--- src/rtl/spi_pkg.sv ---
// Shared definitions for the SPI command sequencer.
//   seq_state_t : sequencer FSM states (IDLE=0 .. GAP=4)
//   cmd_width   : width of a queued command word {rw, addr, data},
//                 with rw at the MSB, then addr, then data in the LSBs.
package spi_pkg;

  typedef enum logic [2:0] {
    IDLE  = 3'd0,
    LOAD  = 3'd1,
    ISSUE = 3'd2,
    WAIT  = 3'd3,
    GAP   = 3'd4
  } seq_state_t;

  function automatic int unsigned cmd_width(input int unsigned aw, input int unsigned dw);
    return 1 + aw + dw;
  endfunction

endpackage

--- src/rtl/spi_cmd_fifo.sv ---
// Synchronous FIFO with registered read data.
//   clk, rst : clock, asynchronous active-high reset
//   push     : write wr_data (ignored when full)
//   pop      : load rd_data from the head on the next edge (ignored when empty)
//   full, empty, count : occupancy, count ranges 0..DEPTH
// DEPTH must be a power of two so the pointers wrap naturally.
module spi_cmd_fifo #(
  parameter int unsigned WIDTH = 24,
  parameter int unsigned DEPTH = 16
) (
  input  logic                     clk,
  input  logic                     rst,
  input  logic                     push,
  input  logic                     pop,
  input  logic [WIDTH-1:0]         wr_data,
  output logic [WIDTH-1:0]         rd_data,
  output logic                     full,
  output logic                     empty,
  output logic [$clog2(DEPTH):0]   count
);

  localparam int unsigned PW = $clog2(DEPTH);

  logic [WIDTH-1:0] mem [DEPTH];
  logic [PW-1:0]    wr_ptr;
  logic [PW-1:0]    rd_ptr;
  logic             do_push;
  logic             do_pop;

  assign full    = (count == (PW+1)'(DEPTH));
  assign empty   = (count == '0);
  assign do_push = push && !full;
  assign do_pop  = pop && !empty;

  always_ff @(posedge clk) begin
    if (do_push) begin
      mem[wr_ptr] <= wr_data;
    end
  end

  always_ff @(posedge clk or posedge rst) begin
    if (rst) begin
      wr_ptr  <= '0;
      rd_ptr  <= '0;
      count   <= '0;
      rd_data <= '0;
    end else begin
      if (do_push) begin
        wr_ptr <= wr_ptr + 1'b1;
      end
      if (do_pop) begin
        rd_ptr  <= rd_ptr + 1'b1;
        rd_data <= mem[rd_ptr];
      end
      case ({do_push, do_pop})
        2'b10:   count <= count + 1'b1;
        2'b01:   count <= count - 1'b1;
        default: count <= count;
      endcase
    end
  end

endmodule

--- src/rtl/spi_cmd_seq.sv ---
// Command queue and sequencer in front of the SPI master.
// User logic pushes {rw, addr, data} commands (i_cmd_*, o_cmd_ready); the
// sequencer issues them one at a time as single-cycle o_spi_wr_evt /
// o_spi_rd_evt pulses with o_spi_addr / o_spi_wr_data held until the
// master reports i_spi_done_evt. Reads return o_rsp_valid/addr/data/err,
// writes pulse o_wr_done. A transaction without done within TIMEOUT_CYC
// cycles is aborted and latches o_timeout_flag. GAP_CYC idle cycles are
// inserted after every completion. o_busy covers queued or active work.
module spi_cmd_seq
  import spi_pkg::*;
#(
  parameter int unsigned AWIDTH      = 15,
  parameter int unsigned DWIDTH      = 8,
  parameter int unsigned FIFO_DEPTH  = 16,
  parameter int unsigned GAP_CYC     = 8,
  parameter logic [31:0] TIMEOUT_CYC = 32'd20000
) (
  input  logic              user_clk,
  input  logic              user_rst,
  input  logic              i_cmd_valid,
  output logic              o_cmd_ready,
  input  logic              i_cmd_rw,
  input  logic [AWIDTH-1:0] i_cmd_addr,
  input  logic [DWIDTH-1:0] i_cmd_data,
  output logic              o_rsp_valid,
  output logic [AWIDTH-1:0] o_rsp_addr,
  output logic [DWIDTH-1:0] o_rsp_data,
  output logic              o_rsp_err,
  output logic              o_wr_done,
  output logic              o_busy,
  output logic              o_timeout_flag,
  output logic              o_spi_rd_evt,
  output logic              o_spi_wr_evt,
  output logic [AWIDTH-1:0] o_spi_addr,
  output logic [DWIDTH-1:0] o_spi_wr_data,
  input  logic              i_spi_rd_evt,
  input  logic [DWIDTH-1:0] i_spi_rd_data,
  input  logic              i_spi_done_evt
);

  localparam int unsigned CW   = cmd_width(AWIDTH, DWIDTH);
  localparam int unsigned GW   = $clog2(GAP_CYC + 1);
  localparam int unsigned CNTW = $clog2(FIFO_DEPTH) + 1;

  seq_state_t        state;
  seq_state_t        state_next;

  logic [CW-1:0]     fifo_wr;
  logic [CW-1:0]     fifo_rd;
  logic              fifo_push;
  logic              fifo_pop;
  logic              fifo_full;
  logic              fifo_empty;
  logic [CNTW-1:0]   fifo_count;

  logic              ready_en;
  logic              rw_q;
  logic [AWIDTH-1:0] addr_q;
  logic [DWIDTH-1:0] wr_data_q;
  logic [DWIDTH-1:0] rd_cap;
  logic              got_rd;
  logic [31:0]       tmo_cnt;
  logic [GW-1:0]     gap_cnt;
  logic              tmo_hit;
  logic              timeout_flag_q;

  // ready_en keeps o_cmd_ready low while in reset and rises one edge after
  // release; afterwards ready simply tracks the registered FIFO count.
  assign o_cmd_ready = ready_en && !fifo_full;
  assign fifo_push   = i_cmd_valid && o_cmd_ready;
  assign fifo_wr     = {i_cmd_rw, i_cmd_addr, i_cmd_data};

  spi_cmd_fifo #(
    .WIDTH (CW),
    .DEPTH (FIFO_DEPTH)
  ) u_fifo (
    .clk     (user_clk),
    .rst     (user_rst),
    .push    (fifo_push),
    .pop     (fifo_pop),
    .wr_data (fifo_wr),
    .rd_data (fifo_rd),
    .full    (fifo_full),
    .empty   (fifo_empty),
    .count   (fifo_count)
  );

  assign o_busy         = (fifo_count != '0) || (state != IDLE);
  assign o_spi_addr     = addr_q;
  assign o_spi_wr_data  = wr_data_q;
  assign o_rsp_addr     = addr_q;
  assign o_timeout_flag = timeout_flag_q;

  always_ff @(posedge user_clk or posedge user_rst) begin
    if (user_rst) begin
      state <= IDLE;
    end else begin
      state <= state_next;
    end
  end

  always_comb begin
    state_next   = state;
    fifo_pop     = 1'b0;
    o_spi_wr_evt = 1'b0;
    o_spi_rd_evt = 1'b0;
    o_rsp_valid  = 1'b0;
    o_rsp_err    = 1'b0;
    o_rsp_data   = '0;
    o_wr_done    = 1'b0;
    tmo_hit      = 1'b0;
    case (state)
      IDLE: begin
        if (!fifo_empty) begin
          fifo_pop   = 1'b1;
          state_next = LOAD;
        end
      end
      LOAD: begin
        state_next = ISSUE;
      end
      ISSUE: begin
        o_spi_wr_evt = rw_q;
        o_spi_rd_evt = !rw_q;
        state_next   = WAIT;
      end
      WAIT: begin
        // done wins over a timeout landing in the same cycle
        if (i_spi_done_evt) begin
          state_next = GAP;
          if (rw_q) begin
            o_wr_done = 1'b1;
          end else begin
            o_rsp_valid = 1'b1;
            // read data arriving with done has not been captured yet
            if (i_spi_rd_evt) begin
              o_rsp_data = i_spi_rd_data;
            end else if (got_rd) begin
              o_rsp_data = rd_cap;
            end
          end
        end else if (tmo_cnt == TIMEOUT_CYC - 32'd1) begin
          state_next = GAP;
          tmo_hit    = 1'b1;
          if (rw_q) begin
            o_wr_done = 1'b1;
          end else begin
            o_rsp_valid = 1'b1;
            o_rsp_err   = 1'b1;
          end
        end
      end
      GAP: begin
        if ((32'(gap_cnt) + 32'd1) >= GAP_CYC) begin
          state_next = IDLE;
        end
      end
      default: begin
        state_next = IDLE;
      end
    endcase
  end

  always_ff @(posedge user_clk or posedge user_rst) begin
    if (user_rst) begin
      ready_en       <= 1'b0;
      rw_q           <= 1'b0;
      addr_q         <= '0;
      wr_data_q      <= '0;
      rd_cap         <= '0;
      got_rd         <= 1'b0;
      tmo_cnt        <= '0;
      gap_cnt        <= '0;
      timeout_flag_q <= 1'b0;
    end else begin
      ready_en <= 1'b1;

      if (state == LOAD) begin
        rw_q      <= fifo_rd[CW-1];
        addr_q    <= fifo_rd[CW-2 -: AWIDTH];
        wr_data_q <= fifo_rd[DWIDTH-1:0];
      end

      if (state == ISSUE) begin
        tmo_cnt <= '0;
        got_rd  <= 1'b0;
        rd_cap  <= '0;
      end else if (state == WAIT) begin
        tmo_cnt <= tmo_cnt + 32'd1;
        if (i_spi_rd_evt) begin
          rd_cap <= i_spi_rd_data;
          got_rd <= 1'b1;
        end
      end

      if (state == GAP) begin
        gap_cnt <= gap_cnt + 1'b1;
      end else begin
        gap_cnt <= '0;
      end

      if (tmo_hit) begin
        timeout_flag_q <= 1'b1;
      end
    end
  end

endmodule
--- config.mk ---
export PLATFORM = asap7
export DESIGN_NAME = spi_cmd_seq
export DESIGN_NICKNAME = d
export VERILOG_FILES = /design/src/rtl/spi_pkg.sv /design/src/rtl/spi_cmd_fifo.sv /design/src/rtl/spi_cmd_seq.sv
export SDC_FILE = /design/constraint.sdc
export NUM_CORES = 1
export LEC_CHECK = 0
export ABC_CLOCK_PERIOD_IN_PS = 800
export BUFFER_PORTS_ARGS = -buffer_cell BUFx2_ASAP7_75t_R
export CAP_MARGIN = 20
export CORE_AREA = 1 1 24.3 24.5
export CORNER = WC
export CTS_CLUSTER_SIZE = 40
export DETAILED_ROUTE_END_ITERATION = 8
export DIE_AREA = 0 0 25.3 25.5
export GPL_ROUTABILITY_DRIVEN = 0
export GPL_TIMING_DRIVEN = 1
export PLACE_DENSITY = 0.81
export SYNTH_ARGS = -nofsm -noshare
export SYNTH_HDL_FRONTEND = slang
export SYNTH_SLANG_ARGS = --single-unit
--- constraint.sdc ---
# times in ps, capacitances in fF
create_clock -name user_clk -period 800 [get_ports user_clk]
set_clock_uncertainty 20 [all_clocks]
set_input_delay 40 -clock user_clk [delete_from_list [all_inputs] [get_ports user_clk]]
set_output_delay 40 -clock user_clk [all_outputs]
set_load 0.5 [all_outputs]
=== Word-level counts from Yosys, hierarchy flattened ===
Memories as Yosys holds them, arrays and structs flattened. A register that Yosys moved wholly into a read port is not among the register bits.
Index checks and enable logic that the tools add are counted.

* Multiplexer cells: 39
* Add/sub/neg operators: 7
* Reduce and logical (&&, ||, !) cells: 17
* Order comparisons: 1
* Eq/ne operators: 11

{| class="wikitable"
|+ Operators by type and width
! operator !! number
|-
| two-way mux 32 bit || 2
|-
| two-way mux 8 bit || 8
|-
| adder 32 x 1 -> 32 bit, second input constant || 1
|-
| == test 32 x 15 -> 1 bit, second input constant || 1
|-
| two-way mux 1 bit || 22
|-
| one-hot mux 3 bit (5 select lines) || 1
|-
| adder 4 x 1 -> 4 bit, second input constant || 3
|-
| two-way mux 3 bit || 4
|-
| one-hot mux 5 bit (2 select lines) || 1
|-
| == test 3 x 2 -> 1 bit, second input constant || 2
|-
| nonzero test 2 bit || 3
|-
| adder 4 x 1 -> 5 bit, second input constant || 1
|-
| adder 5 x 1 -> 5 bit, second input constant || 1
|-
| == test 5 bit, second input constant || 1
|-
| >= comparator 5 x 4 -> 1 bit, second input constant || 1
|-
| logical NOT 5 bit || 1
|-
| nonzero test 5 bit || 1
|-
| subtractor 5 x 1 -> 5 bit, second input constant || 1
|-
| logical AND 1 bit || 4
|-
| two-way mux 4 bit || 1
|-
| inequality test 2 bit, second input constant || 2
|-
| == test 3 x 1 -> 1 bit, second input constant || 1
|-
| == test 3 bit, second input constant || 1
|-
| logical NOT 1 bit || 3
|-
| other kinds (8) || 8
|}

* Logic and storage cells: 89
* Memories kept: 1
* Output and inout bits: 54
* Bits in writable memories: 384
* Flip-flop bits (word level): 87
* Input port bits: 37

{| class="wikitable"
|+ Memories
! memory !! depth !! bits a word !! rd ports !! clocked after memory_dff !! write ports !! line !! RTL
|-
| u_fifo.mem || 16 || 24 || 1 || 1 || 1 || spi_cmd_fifo.sv:24 || <nowiki>logic [WIDTH-1:0] mem [DEPTH];</nowiki>
|}

=== Depth between registers and ports, before layout ===
Gate-level depths: netlist of the first run.

* Depth after elaboration: 7
* Depth in mapped cells: 12
* Mapped depth without buffers: 10

=== Modules after synthesis ===
Synthesis of the first run repeated with hierarchy kept, for this count alone.

* Cells, all modules: 2514
* Area, all modules: 337.760 um^2

{| class="wikitable"
|+ By module, submodules not included
! module !! seq. area each (um^2) !! area each (um^2) !! cells each !! instances
|-
| spi_cmd_fifo || 126.000 || 279.557 || 2115 || 1
|-
| spi_cmd_seq || 28.052 || 58.203 || 399 || 1
|}

=== Least setup slack after synthesis of the first run ===
OpenSTA, ideal clock, no wires.

* Kind: register to register
* Start point: reg u_fifo.count[3]
* End point: reg u_fifo.count[3]
* Arrival: 532.7 ps
* Period minus slack after synthesis: 587.2 ps
* Path slack: 212.8 ps
* Data required time: 745.6 ps
* Cell stages (with the launch flop): 12
* Setup time: 34.4 ps
* Path buffers: 1
* Cell sequence: DFFASRHQNx1 AND5x1 NOR2x1 BUFx2 AND2x2 FAx1 INVx1 FAx1 INVx1 AND3x1 AO21x1 XNOR2x2

* Cells in the longest elaborated chain, start to end: 7
* Elaborated cells on any way between the ends: 16
* Classes of those cells: add/sub: 2; eq/ne: 3; mux: 3; reduce/logical: 8

{| class="wikitable"
|+ Ends and longest elaborated chain
! element !! line !! RTL
|-
| from (decl) || spi_cmd_fifo.sv:19 || <nowiki>output logic [$clog2(DEPTH):0] count</nowiki>
|-
| from (signal assigned) || spi_cmd_fifo.sv:56 || <nowiki>2'b10: count <= count + 1'b1;</nowiki>
|-
| from (signal assigned) || spi_cmd_fifo.sv:57 || <nowiki>2'b01: count <= count - 1'b1;</nowiki>
|-
| from (signal assigned) || spi_cmd_fifo.sv:58 || <nowiki>default: count <= count;</nowiki>
|-
| == test 5 bit || spi_cmd_fifo.sv:30 || <nowiki>assign full = (count == (PW+1)'(DEPTH));</nowiki>
|-
| logical NOT 1 bit || spi_cmd_fifo.sv:32, spi_cmd_seq.sv:69 ||
|-
| logical AND 1 bit || spi_cmd_seq.sv:69 || <nowiki>assign o_cmd_ready = ready_en && !fifo_full;</nowiki>
|-
| logical AND 1 bit || spi_cmd_seq.sv:70 || <nowiki>assign fifo_push = i_cmd_valid && o_cmd_ready;</nowiki>
|-
| logical AND 1 bit || spi_cmd_fifo.sv:32 || <nowiki>assign do_push = push && !full;</nowiki>
|-
| == test 2 x 1 -> 1 bit or == test 2 bit (tied branches) || spi_cmd_fifo.sv:55 || <nowiki>case ({do_push, do_pop})</nowiki>
|-
| one-hot mux 5 bit (2 select lines) or nonzero test 2 bit (tied branches) || - ||
|}

Parallel ways exist; a longest one is shown, timed or not.
A chain may end at the register's enable or synchronous reset.

=== Final worst setup path of the first run ===
* Start point: reg u_fifo.count[3]
* End point: mem u_fifo.mem[4][17]

* Cells in the longest elaborated chain, start to end: 7

{| class="wikitable"
|+ Ends and longest elaborated chain
! element !! line !! RTL
|-
| == test 5 bit * || spi_cmd_fifo.sv:30 ||
|-
| logical NOT 1 bit * || spi_cmd_fifo.sv:32, spi_cmd_seq.sv:69 ||
|-
| logical AND 1 bit || spi_cmd_seq.sv:69 ||
|-
| logical AND 1 bit || spi_cmd_seq.sv:70 ||
|-
| logical AND 1 bit * || spi_cmd_fifo.sv:32 ||
|-
| two-way mux 1 bit * || spi_cmd_fifo.sv:36 || <nowiki>if (do_push) begin</nowiki>
|-
| two-way mux 1 bit (not written as such) * || spi_cmd_fifo.sv:37 || <nowiki>mem[wr_ptr] <= wr_data;</nowiki>
|-
| to (decl) || spi_cmd_fifo.sv:24 ||
|}

Every way passes the cells marked *; elsewhere a longest branch is shown, timed or not.

==> results of run 1 <==
worst min path at each step:
| stage | startpoint | to | slack, ps | depth (start not counted) |
|---|---|---|---|---|
| after global placement | o_timeout_flag | o_timeout_flag | 61 | 1 |
| final | i_cmd_data[1] | u_fifo.mem[5][1] | 2 | 4 |
| after CTS | i_cmd_addr[8] | u_fifo.mem[12][16] | 0.06 | 4 |
| after global routing | i_cmd_data[1] | u_fifo.mem[4][1] | 2 | 4 |
| after floorplan | i_cmd_data[1] | u_fifo.mem[10][1] | 33 | 1 |
| after detailed placement | o_timeout_flag | o_timeout_flag | 62 | 1 |
area by class of cell:
cell class              instances  area share [%]
repair buffers                275            5.85
well taps                     172            1.41
tie cells                     112            1.37
multi-input cells            1627            43.9
clock inverters                12           0.270
clock buffers                  36            2.66
flip-flops and latches        495            43.2
inverters                     105            1.32
flip-flops by register name (all words and copies together), names as in the netlist:
register / count
u_fifo.rd_ptr: 4
got_rd: 1
o_spi_wr_data: 8
gap_cnt: 4
o_rsp_addr: 15
u_fifo.mem: 384
tmo_cnt: 32
u_fifo.wr_ptr: 4
rd_cap: 8
u_fifo.rd_data: 24
ready_en: 1
o_timeout_flag: 1
rw_q: 1
state: 3
u_fifo.count: 5
cells by family after synthesis:
| group | Yosys count | synth area share (%) |
|---|---|---|
| flops | 495 | 46.5 |
| fa+ha+maj | 2 | 0.123 |
| compound gates | 770 | 23.5 |
| other cells | 1 | 0.0132 |
| simple gates | 836 | 22.6 |
| xor+xnor | 19 | 0.919 |
| buf+inv | 327 | 6.34 |
worst min-delay path: stages:
cell    delay [ps]
BUFx2           23
BUFx2           28
BUFx2           51
AO21x1          43
synth_stat cells (18+ instances only):
library cell,instances
BUFx2,209
OAI22x1,28
AOI21x1,19
OR2x2,25
DFFHQNx1,384
AND2x2,186
OA21x2,82
OA211x2,56
AO21x1,488
AND3x1,47
OR4x1,23
DFFASRHQNx1,111
AOI22x1,18
AO221x1,41
NAND2x1,141
OR3x1,48
INVx1,105
NOR2x1,318
stage by stage:
step,utilization [%],area [um^2]
after CTS,65.9,356
after global placement,62.1,335
after detailed placement,62.1,335
after floorplan,-,336
final,65.9,356
after global routing,65.9,356
report_power, final:
part	total, mW	switching [mW]	leakage (nW)	internal (mW)
Clock	0.395	0.195	218	0.199
Combinational	1.25	0.557	2060	0.691
Sequential	1.27	0.211	1480	1.06
Total	2.92	0.964	3760	1.95
routing by layer:
layer / vias to the layer above / track usage, %
M1: 8524 / -
M5: 2 / 1.69
M3: 1586 / 26.6
M6: 0 / 0
M4: 116 / 2.06
M2: 12400 / 30.9
M7: - / 0
==> results.yml, run 1 <==
floorplan:
  rows: 86
  ioPinCount: 91
  start_util_pct: 61.4
  die_area_um2: 645
  coreArea_um2: 540
  die_width_um: 25.3
  die_h_um: 25.5
worst_setup_path:
  crit_path_start: "u_fifo.count[3]"
  critPathLaunchType: "register"
  path_cells: "AND4x1 > AOI211x1 > BUFx2 > AND5x1 > BUFx2 > NOR2x1 > AO21x1"
  crit_path_end: "u_fifo.mem[4][17]"
  slowest_delay_ps: 124
  timing.rr.end: "u_fifo.mem[4][17]"
  critPathMostFrequentCell: "BUFx2"
  cp_max_fo: 34
  critical_path_buf_inv_count: 2
  cp.depth: 7
  required_ps: 903
  crit_type: "reg -> reg"
  worst_path_max_delay_cell: "BUFx2"
  arrival_ps: 801
  ff2ff_setup_slack_ps: 102
  crit_family: "buffers and inverters"
  rr_worst_depth: 7
  cp-end-kind: "register"
  worstReg2RegStart: "u_fifo.count[3]"
cts:
  cts_buffers: 27
  clock-sinks: 495
  cts_setup_buffers: 0
  clk_latency_ps: 142
  cts_root_buf: "BUFx8"
  cts.clk_slew.worst_paths_ps: 29
  h-tree-depth: 1
  ctsHoldBuffers: 141
  cts_tree: "done"
  clock_path_buffers: 3
timing:
  min_period_ps: 698
  worstMarginPinSlew_ps: 320
  hold_viol_final: 0
  drv_slew: 0
  slew_headroom_pct: 0.0417
  rsz0062_at_grt: "false"
  final.setup.tns_ps: 0
  fin_ws_ps: 102
  fin_crit_sh_pct: 87.3
  max_freq_ghz: 1.43
  setup_viol: 0
  fin_hold_ws_ps: 2.09
routing:
  wl_per_cell_um: 2.43
  drtPass1Iterations: 6
  drt_iter0_drc: 651
  route.vias.total: 22700
  dr_wl_m3_mm: 3.41
  antenna_violating_nets_post_route: 0
  vias_per_cell: 8.00
  drc: 0
  topRoutingLayerUsed: "M6"
  m2Wirelength_mm: 2.52
  route.final.wire_length_mm: 6.89
  route.m4.wl_um: 830
synth:
  ys_ff_latch: 495
  synth.distinct_cells: 40
  yosysTopAreaCell: "DFFHQNx1"
  synth_area_leaders: "DFFHQNx1, AO21x1, DFFASRHQNx1"
  ys.warnings.count: 1
  yosys_most_used_dff: "DFFHQNx1"
  synth_cells: 2450
  syn_area_um2: 332
  avgSynthCellArea_um2: 0.135
  async_flop_share_pct: 22.4
  ys_seq_area_share_pct: 46.5
  yosysTopAreaCellShare_pct: 33.8
grt:
  grt_max_degree: 99
  grt_usage_pct: 12.6
  grt_pass1_wl_mm: 10.6
  grt_overflow: 0
  grt_pass1_vias: 20300
finish:
  antenna_cells: 0
  fill_cells: 2661
  multi_input_area_um2: 156
  nNetsFinal: 2682
  drive_gt1_share_pct: 26.7
  stdcell_count: 2834
  area_growth_pct: 7.49
  final_common_cell: "AO21x1"
  register_area_um2: 154
  final_cell_mix: "AO21x1, DFFHQNx1, NOR2x1"
run:
  drv_cap: 0
run_status:
  run_status: "finished clean"
power_and_ir_drop:
  ir_worst_vdd_v: 0.00296
  fin_total_pwr_mw: 2.92
  total_leakage_power_nw: 3760
  cellPowerDensity_nw_per_um2: 8180
placed_design:
  io_buffers: 90
  dp_hpwl_mm: 4.18
  dp.cells: 2644
  pre_cts_slack_ps: 131
hold_path:
  hp-class: "in -> reg"
Note: power is estimated with default switching activity, not from simulation.
==> inputs of run 2 (changes only) <==
--- a/config.mk
+++ b/config.mk
@@ -5,14 +5,15 @@
 export SDC_FILE = /design/constraint.sdc
 export NUM_CORES = 1
 export LEC_CHECK = 0
-export ABC_CLOCK_PERIOD_IN_PS = 800
+export ABC_AREA = 1
+export ABC_CLOCK_PERIOD_IN_PS = 705
 export BUFFER_PORTS_ARGS = -buffer_cell BUFx2_ASAP7_75t_R
 export CAP_MARGIN = 20
-export CORE_AREA = 1 1 24.3 24.5
+export CORE_AREA = 1 1 25.4 25.6
 export CORNER = WC
 export CTS_CLUSTER_SIZE = 40
 export DETAILED_ROUTE_END_ITERATION = 8
-export DIE_AREA = 0 0 25.3 25.5
+export DIE_AREA = 0 0 26.4 26.6
 export GPL_ROUTABILITY_DRIVEN = 0
 export GPL_TIMING_DRIVEN = 1
 export PLACE_DENSITY = 0.81
==> constraint.sdc (replaced) <==
# times in ps, capacitances in fF
create_clock -name user_clk -period 705 [get_ports user_clk]
set_clock_uncertainty 20 [all_clocks]
set_input_delay 35.25 -clock user_clk [delete_from_list [all_inputs] [get_ports user_clk]]
set_output_delay 35.25 -clock user_clk [all_outputs]
set_load 0.5 [all_outputs]
==> run 2 against run 1 <==
  * Count of clock-buffer cells in the layout rose by 3
  * Synthesized area rose by 10%
  * Highest routed layer unchanged
  * Routed wire length rose by 3.3%
  * Sequential share of layout area fell by 2.6 points
  * Final cell count rose by 4.7%
  * Setup slack got worse by 61 ps
  * Critical endpoint is now o_rsp_data[3]
  * First-iteration DRC count fell by 42%
  * Synthesized cell count rose by 6.6%
  * Register-to-register slack got worse by 35 ps
==> results.yml, run 2 <==
run_status:
  run_status: "finished clean"
timing:
  slew_headroom_pct: 6.07
  setup_viol: 0
  drv_slew: 0
  worstMarginPinSlew_ps: 301
  rsz0062_at_grt: "false"
  fin_crit_sh_pct: 94.2
  hold_viol_final: 0
  min_period_ps: 664
  final.setup.tns_ps: 0
  max_freq_ghz: 1.51
synth:
  synthSimpleGateAreaFrac_pct: 19.9
  syn_area_um2: 365
  yosysTopAreaCell: "DFFHQNx1"
  synth_common_cells: "OAI21x1, NAND2x1, DFFHQNx1, AO21x1, NOR2x1"
  synth_comb_area_leader: "compound AO/OA/AOI/OAI gates"
  synth_compound_area_share_pct: 27.7
  yosysTopAreaCellShare_pct: 30.7
  synth_area_leaders: "DFFHQNx1, OAI21x1, DFFASRHQNx1"
  synthAdderAreaFrac_pct: 0.112
  async_flop_share_pct: 22.4
  synth_xor_area_share_pct: 0.396
  synth_cells: 2612
  ys_ff_latch: 495
  avgSynthCellArea_um2: 0.140
  synth.distinct_cells: 41
  ys_seq_area_share_pct: 42.2
  yosysMostFrequentCell: "OAI21x1"
  yosys_most_used_dff: "DFFHQNx1"
  ys.warnings.count: 1
routing:
  route.vias.total: 23200
  drt_iter0_drc: 379
  drc: 0
  wl_per_cell_um: 2.40
  drtPass1Iterations: 4
  vias_per_cell: 7.81
  route.final.wire_length_mm: 7.12
  antenna_violating_nets_post_route: 0
worst_setup_path:
  path_cells: "INVx1 > AND3x2 > INVx2 > OR3x1 > NOR2x1 > BUFx2"
  crit_path_start: "state[1]"
  required_ps: 650
  cp_max_fo: 14
  worst_path_max_delay_cell: "DFFASRHQNx1"
  rr_worst_depth: 14
  timing.rr.end: "u_fifo.count[3]"
  crit_path_end: "o_rsp_data[3]"
  slowest_delay_ps: 115
  cp-end-kind: "output pin"
  crit_type: "reg -> out"
  critPathLaunchType: "register"
  ff2ff_setup_slack_ps: 66
  arrival_ps: 609
  worstReg2RegStart: "u_fifo.count[2]"
finish:
  drive_gt1_share_pct: 15.5
  largest_register: "u_fifo.mem"
  reg_top3: "u_fifo.mem (384), tmo_cnt (32), u_fifo.rd_data (24)"
  final_common_cell: "OAI21x1"
  register_area_um2: 154
  stdcell_area_um2: 379
  nNetsFinal: 2805
  area_growth_pct: 4.01
  fill_cells: 2881
  final_cell_mix: "OAI21x1, NAND2x1, DFFHQNx1"
  final_util_pct: 64.1
  antenna_cells: 0
  multi_input_area_um2: 175
  largest_register_ffs: 384
cts:
  cts_buffers: 28
  cts_root_buf: "BUFx8"
  cts.clk_slew.worst_paths_ps: 25
  h-tree-depth: 1
  cts_setup_buffers: 0
  clock-sinks: 495
  clk_latency_ps: 153
  cts_tree: "done"
  clock_path_buffers: 3
hold_path:
  hp-class: "in -> reg"
floorplan:
  coreArea_um2: 592
  ioPinCount: 91
  rows: 90
  die_area_um2: 702
  die_width_um: 26.4
  start_util_pct: 61.6
  die_h_um: 26.6
grt:
  grt_usage_pct: 12.2
  grt_pass1_wl_mm: 11.2
  grt_overflow: 0
  grt_pass1_vias: 21300
  m4_usage_pct: 1.60
  grtUsagem2_pct: 28.5
  grt-busiest-layer: "M2"
  use_m3_pct: 27.2
  grt_max_degree: 76
run:
  drv_cap: 0
power_and_ir_drop:
  ir_worst_vdd_v: 0.00426
  total_leakage_power_nw: 3970
  fin_total_pwr_mw: 3.17
  cellPowerDensity_nw_per_um2: 8360
placed_design:
  dp_hpwl_mm: 4.55
  io_buffers: 90
  postPlaceCellArea_um2: 358
## run 2: metal layers
| metal | share of wire [%] | wire (um) |
|---|---|---|
| M4 | 10 | 715 |
| M6 | 0.056 | 4 |
| M5 | 1.7 | 119 |
| M3 | 53 | 3770 |
| M7 | 0 | 0 |
| M2 | 35 | 2510 |
## run 2: worst max-delay path: cells and delay by family (launching register included)
kind | cells | cell delay (ps)
simple gates | 3 | 209
buf+inv | 3 | 130
flops | 1 | 115
## run 2: through the flow
step                      hold WS [ps]  std cells  worst slack [ps]
after global routing             0.699       2968              21.3
final                             2.25       2968              40.7
after CTS                        0.125       2967              4.69
after floorplan                   29.9       2723              63.7
after global placement            54.7       2802              90.1
after detailed placement          55.7       2802              82.8
## run 2: logic make-up (layout without fill, tap and decap cells)
kind of cell / after synthesis / count (layout)
adders and majority gates: 2 / 2
buffers and inverters: 390 / 455
xor gates and xnor gates: 9 / 9
AOI/OAI and AO/OA: 926 / 926
other: 1 / 112
and+or+nand+nor: 789 / 789
DFF: 495 / 495
## run 2: repair_timing
action                                  in CTS  in global routing
endpoints found under the hold margin      463                  1
endpoints found under the setup margin       8                  8
hold buffers                               113                  1
## run 2: how the worst min path moves through the flow
| stage | startpoint | endpoint | cells after the start |
|---|---|---|---|
| 2_1_floorplan | i_spi_done_evt | state[2] | 2 |
| 3_3_place_gp | u_fifo.mem[5][10] | u_fifo.mem[5][10] | 1 |
| 3_5_place_dp | u_fifo.mem[9][7] | u_fifo.mem[9][7] | 1 |
| 4_1_cts | i_cmd_addr[2] | u_fifo.mem[5][10] | 5 |
| 5_1_grt | i_cmd_addr[2] | u_fifo.mem[7][10] | 5 |
| 6_report | i_cmd_data[0] | u_fifo.mem[14][0] | 5 |
## run 2: where the power goes
part / switching (mW) / internal (mW)
Sequential: 0.234 / 1.17
Clock: 0.236 / 0.254
Combinational: 0.687 / 0.580
## run 2: final cells by class
| cell class | count | area share [%] |
|---|---|---|
| Tap cell | 180 | 1.38 |
| Timing Repair Buffer | 258 | 5.41 |
| Sequential cell | 495 | 40.6 |
| Clock inverter | 13 | 0.542 |
| Multi-Input combinational cell | 1726 | 46.3 |
| Clock buffer | 39 | 2.73 |
| Tie cell | 112 | 1.29 |
| Inverter | 145 | 1.76 |
==> inputs of run 3 (changes only) <==
--- a/config.mk
+++ b/config.mk
@@ -5,18 +5,18 @@
 export SDC_FILE = /design/constraint.sdc
 export NUM_CORES = 1
 export LEC_CHECK = 0
-export ABC_AREA = 1
 export ABC_CLOCK_PERIOD_IN_PS = 705
 export BUFFER_PORTS_ARGS = -buffer_cell BUFx2_ASAP7_75t_R
 export CAP_MARGIN = 20
-export CORE_AREA = 1 1 25.4 25.6
+export CORE_AREA = 1 1 24.3 24.5
 export CORNER = WC
 export CTS_CLUSTER_SIZE = 40
 export DETAILED_ROUTE_END_ITERATION = 8
-export DIE_AREA = 0 0 26.4 26.6
+export DIE_AREA = 0 0 25.3 25.5
 export GPL_ROUTABILITY_DRIVEN = 0
 export GPL_TIMING_DRIVEN = 1
 export PLACE_DENSITY = 0.81
+export SKIP_CTS_REPAIR_TIMING = 1
 export SYNTH_ARGS = -nofsm -noshare
 export SYNTH_HDL_FRONTEND = slang
 export SYNTH_SLANG_ARGS = --single-unit
==> run 3 against run 2 <==
  * Final cell count is 4.4% lower
  * Non-clock buffer count grew 18
  * Largest cell class unchanged
  * Register-to-register slack got worse by 14 ps
  * First-iteration DRC count increased by 91%
  * Global-route usage grew 0.28 points
  * Maximum frequency fell by 0.85%
  * Flip-flop and latch count unchanged
  * Via count is 2.2% lower
  * Critical path depth fell by 1
  * Utilization up 2.2 points
  * Critical path type unchanged
  * Highest routed layer unchanged
==> results.yml, run 3 (synthesis gave the netlist of run 1 again) <==
routing:
  antenna_violating_nets_post_route: 0
  route.vias.total: 22700
  wl_per_cell_um: 2.46
  drtPass1Iterations: 4
  route.final.wire_length_mm: 6.97
  drt_iter0_drc: 723
  vias_per_cell: 7.99
  drc: 0
hold_path:
  hp-class: "in -> reg"
  holdPathStages: 4
timing:
  min_period_ps: 670
  drv_slew: 0
  slew_headroom_pct: 5.79
  fin_ws_ps: 35.0
  final.setup.tns_ps: 0
  setup_viol: 0
  max_freq_ghz: 1.49
  fin_crit_sh_pct: 95.0
  rsz0062_at_grt: "false"
  worstMarginPinSlew_ps: 301
  hold_viol_final: 0
grt:
  grt_usage_pct: 12.5
  grt_max_degree: 107
  grt_pass1_wl_mm: 10.5
  grt_pass1_vias: 19800
  grt_overflow: 0
cts:
  h-tree-depth: 1
  clk_latency_ps: 143
  cts.clk_slew.worst_paths_ps: 24
  clock_path_buffers: 3
  cts_root_buf: "BUFx8"
  cts_tree: "done"
  clock-sinks: 495
  cts_buffers: 27
run_status:
  run_status: "finished clean"
worst_setup_path:
  crit_family: "simple AND/OR/NAND/NOR gates"
  critPathLaunchType: "register"
  slowest_delay_ps: 134
  cp-end-kind: "output pin"
  cp.depth: 5
  path_cells: "INVx1 > NAND2x1 > OR4x1 > AOI21x1 > BUFx2"
  required_ps: 650
  arrival_ps: 615
  cp_max_fo: 15
  crit_type: "reg -> out"
  critical_path_buf_inv_count: 2
  rr_worst_depth: 7
  worst_path_max_delay_cell: "DFFASRHQNx1"
floorplan:
  ioPinCount: 91
  start_util_pct: 61.4
  rows: 86
  coreArea_um2: 540
  die_area_um2: 645
  die_width_um: 25.3
  die_h_um: 25.5
run:
  drv_cap: 0
power_and_ir_drop:
  ir_worst_vdd_v: 0.00379
  total_leakage_power_nw: 3810
  p_switching_mw: 1.09
  cellPowerDensity_nw_per_um2: 9360
  power_frac_comb_pct: 42.4
  seqPwrFrac_pct: 43.0
  swShare_pct: 32.6
  power_frac_clock_pct: 14.6
  internal-power_mw: 2.25
placed_design:
  pre_cts_slack_ps: 99.7
  io_buffers: 90
  dp_hpwl_mm: 4.22
finish:
  final_cell_mix: "AO21x1, DFFHQNx1, NOR2x1"
  area_growth_pct: 8.01
  nNetsFinal: 2683
  multi_input_area_um2: 156
  largest_register: "u_fifo.mem"
  final_common_cell: "AO21x1"
  fill_cells: 2608
  antenna_cells: 0
  reg_top3: "u_fifo.mem (384), tmo_cnt (32), u_fifo.rd_data (24)"
  largest_register_ffs: 384
  drive_gt1_share_pct: 26.8
  register_area_um2: 154
[run 3: changes by cell type in the layout (fill, tap and decap cells not counted), moves of 24 or more]
cell     delta
OAI21x1   -463
NAND2x1   -315
AO21x1    +218
AND2x2    +144
NOR2x1    +133
AOI21x1    -93
OA21x2     +76
BUFx2      +34
INVx1      -32
OA211x2    +32
OR3x1      +31
OAI22x1    +27
AO221x1    +26
OR2x2      +24
[run 3: worst paths after layout]
kind,slack (ps),end,from
worst max-delay path,35,o_rsp_data[7],state[1]
worst min-delay path,0.8,got_rd,i_spi_rd_evt
worst max register to register,53,u_fifo.mem[10][15],u_fifo.count[3]
worst min register to register,63,o_timeout_flag,o_timeout_flag
max in group asynchronous,572,o_timeout_flag,user_rst
min in group asynchronous,10,o_rsp_addr[3],user_rst
[run 3: per-stage QoR]
stage / power (mW) / hold slack (ps) / cell area [um^2] / instances / utilization (%)
after detailed placement: 2.84 / 62.8 / 336 / 2651 / 62.2
after CTS: 3.31 / -87.0 / 348 / 2700 / 64.4
after floorplan: 2.67 / 28.0 / 336 / 2561 / -
final: 3.35 / 0.801 / 358 / 2836 / 66.3
after global routing: 3.45 / 0.799 / 358 / 2836 / 66.3
after global placement: 2.81 / 61.5 / 336 / 2651 / 62.2
[run 3: per-layer routing]
metal	GRT usage, %	vias up	wire [um]
M1	-	8527	-
M2	30.8	12500	2560
M3	26.1	1543	3480
M4	2.11	96	810
M5	1.44	2	109
M6	0	0	1
M7	0	-	0
[run 3: cell type report]
type	count	area share, %
tie	112	1.37
multi-input combinational	1627	43.7
timing repair buffer	276	5.91
tap	172	1.40
sequential	495	43.0
clock inverter	4	0.0936
clock buffer	45	3.22
inverter	105	1.31
[run 3: worst reg2reg max path: stages, from the launching register on]
cell and delay, ps:
DFFASRHQNx1 116, AND4x1 55, AOI211x1 132, AND3x1 90
BUFx3 85, NOR2x1 74, AO21x1 40, BUFx2 30
[run 3: power groups by stage]
stage	combinational (mW)	clock, mW	sequential [mW]
global route	1.48	0.510	1.46
finish	1.42	0.491	1.44
CTS	1.38	0.491	1.44
global placement	1.36	0	1.45
detailed placement	1.38	0	1.46
floorplan	1.26	0	1.41
